### src/rtl/pipeline_fwd.sv
`default_nettype none
// ============================================================================
//  Module   : pipeline_fwd
//  Purpose  : Parametrised 3-stage (ID/EX/WB) integer pipeline taking one
//             instruction per cycle. The regfile is written in WB and gated by
//             WriteEnable. Out/OutValid show the retiring result.
//  Options  : PIPE_FWD_EN - when defined, the EX result is bypassed into the
//             ID operand read. This removes the distance-1 RAW hazard.
//  Revision : 1.0 - initial parametrised release (SUB/MOV, OutValid)
// ============================================================================
module pipeline_fwd #(
    parameter int DATA_W     = 32,
    parameter int REG_AW     = 5,
    parameter bit IMM_SIGNED = 1'b0
) (
    input  logic              clk,
    input  logic              rst,
    input  logic [31:0]       InstrIn,
    input  logic              WriteEnable,
    output logic [DATA_W-1:0] Out,
    output logic              OutValid
);

    localparam int         c_NUM_REGS = 2**REG_AW;
    localparam logic [2:0] c_FN_MOV   = 3'd0;
    localparam logic [2:0] c_FN_NOT   = 3'd1;
    localparam logic [2:0] c_FN_ADD   = 3'd2;
    localparam logic [2:0] c_FN_SUB   = 3'd3;
    localparam logic [2:0] c_FN_OR    = 3'd4;
    localparam logic [2:0] c_FN_AND   = 3'd5;
    localparam logic [2:0] c_FN_SLT   = 3'd6;

    // Pipeline state
    logic [31:0]       r_ir;
    logic [DATA_W-1:0] r_regs [c_NUM_REGS];
    logic              r_ex_valid;
    logic [2:0]        r_ex_fn;
    logic [REG_AW-1:0] r_ex_rd;
    logic [DATA_W-1:0] r_ex_a;
    logic [DATA_W-1:0] r_ex_b;
    logic [DATA_W-1:0] r_wb_out;
    logic              r_wb_valid;

    // ID-stage decode
    logic [5:0]        w_op;
    logic              w_id_valid;
    logic              w_id_imm;
    logic [REG_AW-1:0] w_rd;
    logic [REG_AW-1:0] w_rs;
    logic [REG_AW-1:0] w_rt;
    logic [DATA_W-1:0] w_imm_ext;
    logic [DATA_W-1:0] w_rf_a;
    logic [DATA_W-1:0] w_rf_b;
    logic [DATA_W-1:0] w_opa;
    logic [DATA_W-1:0] w_rt_val;
    logic [DATA_W-1:0] w_opb;
    logic [DATA_W-1:0] w_ex_result;
    logic              w_wb_write;

    // Opcodes 01x000..01x110 are live; bit 3 selects the immediate form. All else is NOP.
    assign w_op       = r_ir[31:26];
    assign w_id_valid = (w_op[5:4] == 2'b01) && (w_op[2:0] != 3'b111);
    assign w_id_imm   = w_op[3];
    assign w_rd       = r_ir[21 +: REG_AW];
    assign w_rs       = r_ir[16 +: REG_AW];
    assign w_rt       = r_ir[11 +: REG_AW];

    generate
        if (IMM_SIGNED) begin : g_imm_sext
            assign w_imm_ext = {{(DATA_W-16){r_ir[15]}}, r_ir[15:0]};
        end else begin : g_imm_zext
            assign w_imm_ext = {{(DATA_W-16){1'b0}}, r_ir[15:0]};
        end
    endgenerate

    assign w_rf_a     = r_regs[w_rs];
    assign w_rf_b     = r_regs[w_rt];
    assign w_wb_write = r_ex_valid && WriteEnable;

`ifdef PIPE_FWD_EN
    // The EX result lands in the regfile on the same edge that loads EXR, so bypass it.
    assign w_opa    = (w_wb_write && (r_ex_rd == w_rs)) ? w_ex_result : w_rf_a;
    assign w_rt_val = (w_wb_write && (r_ex_rd == w_rt)) ? w_ex_result : w_rf_b;
`else
    assign w_opa    = w_rf_a;
    assign w_rt_val = w_rf_b;
`endif

    assign w_opb = w_id_imm ? w_imm_ext : w_rt_val;

    // IF->ID: capture the incoming instruction every cycle
    always_ff @(posedge clk) begin
        if (rst) r_ir <= '0;
        else     r_ir <= InstrIn;
    end

    // ID->EX: latch the decoded function, destination and operands
    always_ff @(posedge clk) begin
        if (rst) begin
            r_ex_valid <= 1'b0;
            r_ex_fn    <= '0;
            r_ex_rd    <= '0;
            r_ex_a     <= '0;
            r_ex_b     <= '0;
        end else begin
            r_ex_valid <= w_id_valid;
            r_ex_fn    <= w_op[2:0];
            r_ex_rd    <= w_rd;
            r_ex_a     <= w_opa;
            r_ex_b     <= w_opb;
        end
    end

    // EX: ALU, with the carry dropped and SLT as a signed compare
    always_comb begin
        w_ex_result = '0;
        case (r_ex_fn)
            c_FN_MOV: w_ex_result = r_ex_b;
            c_FN_NOT: w_ex_result = ~r_ex_a;
            c_FN_ADD: w_ex_result = r_ex_a + r_ex_b;
            c_FN_SUB: w_ex_result = r_ex_a - r_ex_b;
            c_FN_OR:  w_ex_result = r_ex_a | r_ex_b;
            c_FN_AND: w_ex_result = r_ex_a & r_ex_b;
            c_FN_SLT: w_ex_result = ($signed(r_ex_a) < $signed(r_ex_b)) ?
                                    {{(DATA_W-1){1'b0}}, 1'b1} : '0;
            default:  w_ex_result = '0;
        endcase
    end

    // EX->WB: retire the result. A NOP shows zero with OutValid low.
    always_ff @(posedge clk) begin
        if (rst) begin
            r_wb_out   <= '0;
            r_wb_valid <= 1'b0;
        end else begin
            r_wb_out   <= r_ex_valid ? w_ex_result : '0;
            r_wb_valid <= r_ex_valid;
        end
    end

    // Regfile: cleared on reset and written at WB when WriteEnable is high
    always_ff @(posedge clk) begin
        if (rst) begin
            for (int i = 0; i < c_NUM_REGS; i++) begin
                r_regs[i] <= '0;
            end
        end else if (w_wb_write) begin
            r_regs[r_ex_rd] <= w_ex_result;
        end
    end

    assign Out      = r_wb_out;
    assign OutValid = r_wb_valid;

endmodule
`default_nettype wire

### config.mk
export PLATFORM = ihp-sg13g2
export DESIGN_NAME = pipeline_fwd
export DESIGN_NICKNAME = d
export VERILOG_FILES = /design/src/rtl/pipeline_fwd.sv
export SDC_FILE = /design/constraint.sdc
export NUM_CORES = 2
export LEC_CHECK = 0
export CORE_MARGIN = 22
export CORE_UTILIZATION = 58
export DETAILED_ROUTE_END_ITERATION = 16
export DONT_BUFFER_PORTS = 1
export GPL_TIMING_DRIVEN = 0
export HOLD_SLACK_MARGIN = 0.06
export PLACE_DENSITY = 0.76
export SYNTH_ARGS = -nofsm -noshare
export SYNTH_HDL_FRONTEND = slang
export SYNTH_SLANG_ARGS = --single-unit
### constraint.sdc
create_clock -name clk -period 3.95 [get_ports clk]
set_clock_uncertainty 0.2 [all_clocks]
set_input_delay 0.79 -clock clk [delete_from_list [all_inputs] [get_ports clk]]
set_output_delay 0.79 -clock clk [all_outputs]
set_load 0.02 [all_outputs]
==> results.tsv <==
metric	value	unit
yosys.area.top_type	sg13g2_dfrbpq_1	
period_minus_slack	4.102	ns
worstHoldPathType	reg -> reg	
power_density	208.5	nW/um2
filler_instances	8908	
level_count_of_the_clock_h_tree	5	
die_x	499.8	um
outcome	finished, violations left	
critPathCaptureType	register	
cp.depth	11	
register_area	56930	um2
post_synth_instance_area	120500	um2
final_setup_viols	13	
synth_cell_type_count	39	
area_growth	19.20	%
start_kind	register	
final_common_cell	sg13g2_buf_1	
finish.net_count	8089	
design.die.area	249800	um2
clkSlewWorstSetupHoldPaths	0.02	ns
numCtsBuffers	195	
worstMarginPinSlew	0.8032	ns
detail_route.wirelength	437.3	mm
vias	63700	
tritoncts_clock_tree	done	
dieHeight	499.8	um
pins_over_their_fanout_limit	1	
placement_rows	120	
critical_path.cell_chain	buf_1 -> buf_1 -> buf_1 -> buf_1 -> buf_1 -> buf_1 -> buf_1 -> buf_1 -> buf_1 -> nand2_1 -> a21oi_1	
post-route-cell-area	143700	um2
grt_start_max_net_pins	17	
tritoncts_num_sinks	1162	
track_usage	0.2180	
netlist.area_leader.share	0.4723	
ys_ff_latch	1162	
type_of_the_worst_setup_path	reg -> reg	
finalCritPeriodShare	1.038	
io_pins	68	
grt_overflow	0	
drv.max_cap_violation_count	0	
critical_path_required_time	4.00	ns
drc	0	
grt_pass1_wl	579.2	mm
via_per_inst	7.896	
drt_iter0_drc	9011	
critical-path-slowest-cell	sg13g2_buf_1	
path_delay_family	buffers and inverters	
worst-endpoint-arrival	4.15	ns
synthCells	6033	
synth_area_per_cell	19.98	um2
crit_top_cell	sg13g2_buf_1	
hold_viol_final	0	
via_count_of_the_first_global_routing_pass	57930	
yosysWarnings	1	
cts.root.buffer_cell	sg13g2_buf_16	
post_route_cells_drive_above_1_share	0.06099	
violations_in_the_final_reports	max-fanout violations, negative setup slack	
timing.final.max_slew_violations	0	
worst_case_setup_margin_in_the_final_layout	-0.1516	ns
cts-root-to-sink-buffers	4	
crit_fanout	8	
coreArea	206600	um2
critPathBufInv	9	
rr_worst_depth	11	
crit_path_max_incr_delay	0.55	ns
max_freq	243.8	MHz
power	29.95	mW
power.ir.vdd_worst	0.009551	V
placed_cell_area	133600	um2
number_of_diodes	0	
slew-limit-headroom	0.6797	
wire_per_inst	54.21	um
worstHoldPathCells	1	
tapCellCount	0	
multiInputGateArea	55900	um2
post_synth_main_area_contributors	sg13g2_dfrbpq_1 (47%), sg13g2_mux4_1 (20%), sg13g2_o21ai_1 (7.8%), sg13g2_nand3_1 (7.1%), sg13g2_buf_1 (4.3%)	
layout_common_cells	sg13g2_buf_1 (1298), sg13g2_tiehi (1162), sg13g2_dfrbpq_1 (1161), sg13g2_o21ai_1 (1036), sg13g2_nand3_1 (946)	
yosysSeqAreaShare	0.4723	
drt-pass1-iter-count	5	
initial_utilization	0.5833	
number_of_routed_nets_with_antenna_violations	0	
grt_antenna_before_repair	2	
clock_latency_reported_for_the_late_side_of_the_worst_skew_pair	0.43	ns
leakage_power_of_the_design	4895	nW
dp_hpwl	359.6	mm
io_buffers	0	
last_weighted_congestion_value_of_the_routability_driven_placer	0.6660	
[worst register-to-register path, stage delays in order, from the launching register on]
cell	delay, ns
sg13g2_dfrbpq_1	0.17
sg13g2_buf_1	0.44
sg13g2_buf_1	0.28
sg13g2_buf_1	0.42
sg13g2_buf_1	0.26
sg13g2_buf_1	0.37
sg13g2_buf_1	0.35
sg13g2_buf_1	0.55
sg13g2_buf_1	0.36
sg13g2_buf_1	0.25
sg13g2_nand2_1	0.09
sg13g2_a21oi_1	0.18
[final timing paths]
kind                               start    endpoint  slack, ns
worst min register to register  r_ir[23]  r_ex_rd[2]       0.06
worst min-delay path            r_ir[23]  r_ex_rd[2]       0.06
worst max-delay path            r_ir[14]  r_ex_b[18]      -0.15
worst max register to register  r_ir[14]  r_ex_b[18]      -0.15
[report_power, final]
part	switching, mW	total [mW]	internal [mW]
Combinational	1.30	2.28	0.976
Sequential	0.0109	16.0	16.0
Clock	3.95	11.7	7.73
[metrics by stage]
step	setup TNS (ns)	util	setup slack, ns	std cells	hold slack (ns)
5_1_grt	-0.02952	0.6953	-0.01095	8067	0.07217
2_1_floorplan	0	-	1.027	7194	0.04636
6_report	-1.409	0.6953	-0.1516	8067	0.06114
3_5_place_dp	-144.60	0.6468	-1.299	7840	0.04973
3_3_place_gp	-58.60	0.6241	-0.5756	7194	0.05048
4_1_cts	0	0.6936	0.001983	8056	0.06259
[cell usage after synthesis, drive strengths merged]
cell type     n
xor2         12
a21o         49
nor3         30
nor2b       136
a221oi       67
inv          52
nand3       946
nand2b       84
or3           3
or4           3
and2         50
a22oi        29
nor4          9
dfrbpq     1162
tiehi         1
nand4        10
a21oi       270
and3         42
xnor2        50
nand2       181
or2          16
mux4        631
nor2        198
and4          3
o21ai      1036
mux2         97
buf         859
nand3b        7
[timing repair]
action / in CTS / in global routing
gates cloned: 0 / 0
endpoints found under the setup margin: 204 / 441
hold endpoints to repair: 2 / 0
setup buffers: 4 / 11
gates resized for setup: 38 / 66
pin swaps: 2 / 19
hold buffers: 2 / 0
[kinds of logic after synthesis]
kind of cell           count (synthesis)  share of synthesized area
other                                  1                 0.00006022
buffers and inverters                911                    0.06413
AND/OR/NAND/NOR                     1718                     0.1261
XOR/XNOR                              62                   0.007467
flip-flops                          1162                     0.4723
AO/OA/AOI/OAI                       1451                     0.1158
multiplexers                         728                     0.2141
[flip-flops by register name (all words and copies together) (netlist names)]
name / count
r_ex_valid: 1
OutValid: 1
r_regs: 1024
r_ir: 32
r_ex_rd: 5
r_ex_b: 32
Out: 32
r_ex_fn: 3
r_ex_a: 32
[routing by layer]
| layer | part of all wire | vias to the layer above | GRT usage | wire, um |
|---|---|---|---|---|
| Metal1 | - | 26860 | - | - |
| Metal2 | 0.36 | 29900 | 0.4328 | 157500 |
| Metal3 | 0.44 | 6177 | 0.3534 | 191300 |
| Metal4 | 0.17 | 753 | 0.07650 | 72290 |
| Metal5 | 0.037 | - | 0.02105 | 16220 |
[layout make-up]
class,instances,area share
Tie cell,1162,0.05870
Multi-Input combinational cell,3959,0.3891
Sequential cell,1162,0.3963
Buffer,859,0.05229
Timing Repair Buffer,663,0.03527
Inverter,52,0.002084
Clock buffer,210,0.06631
(Power assumes the default switching activity.)
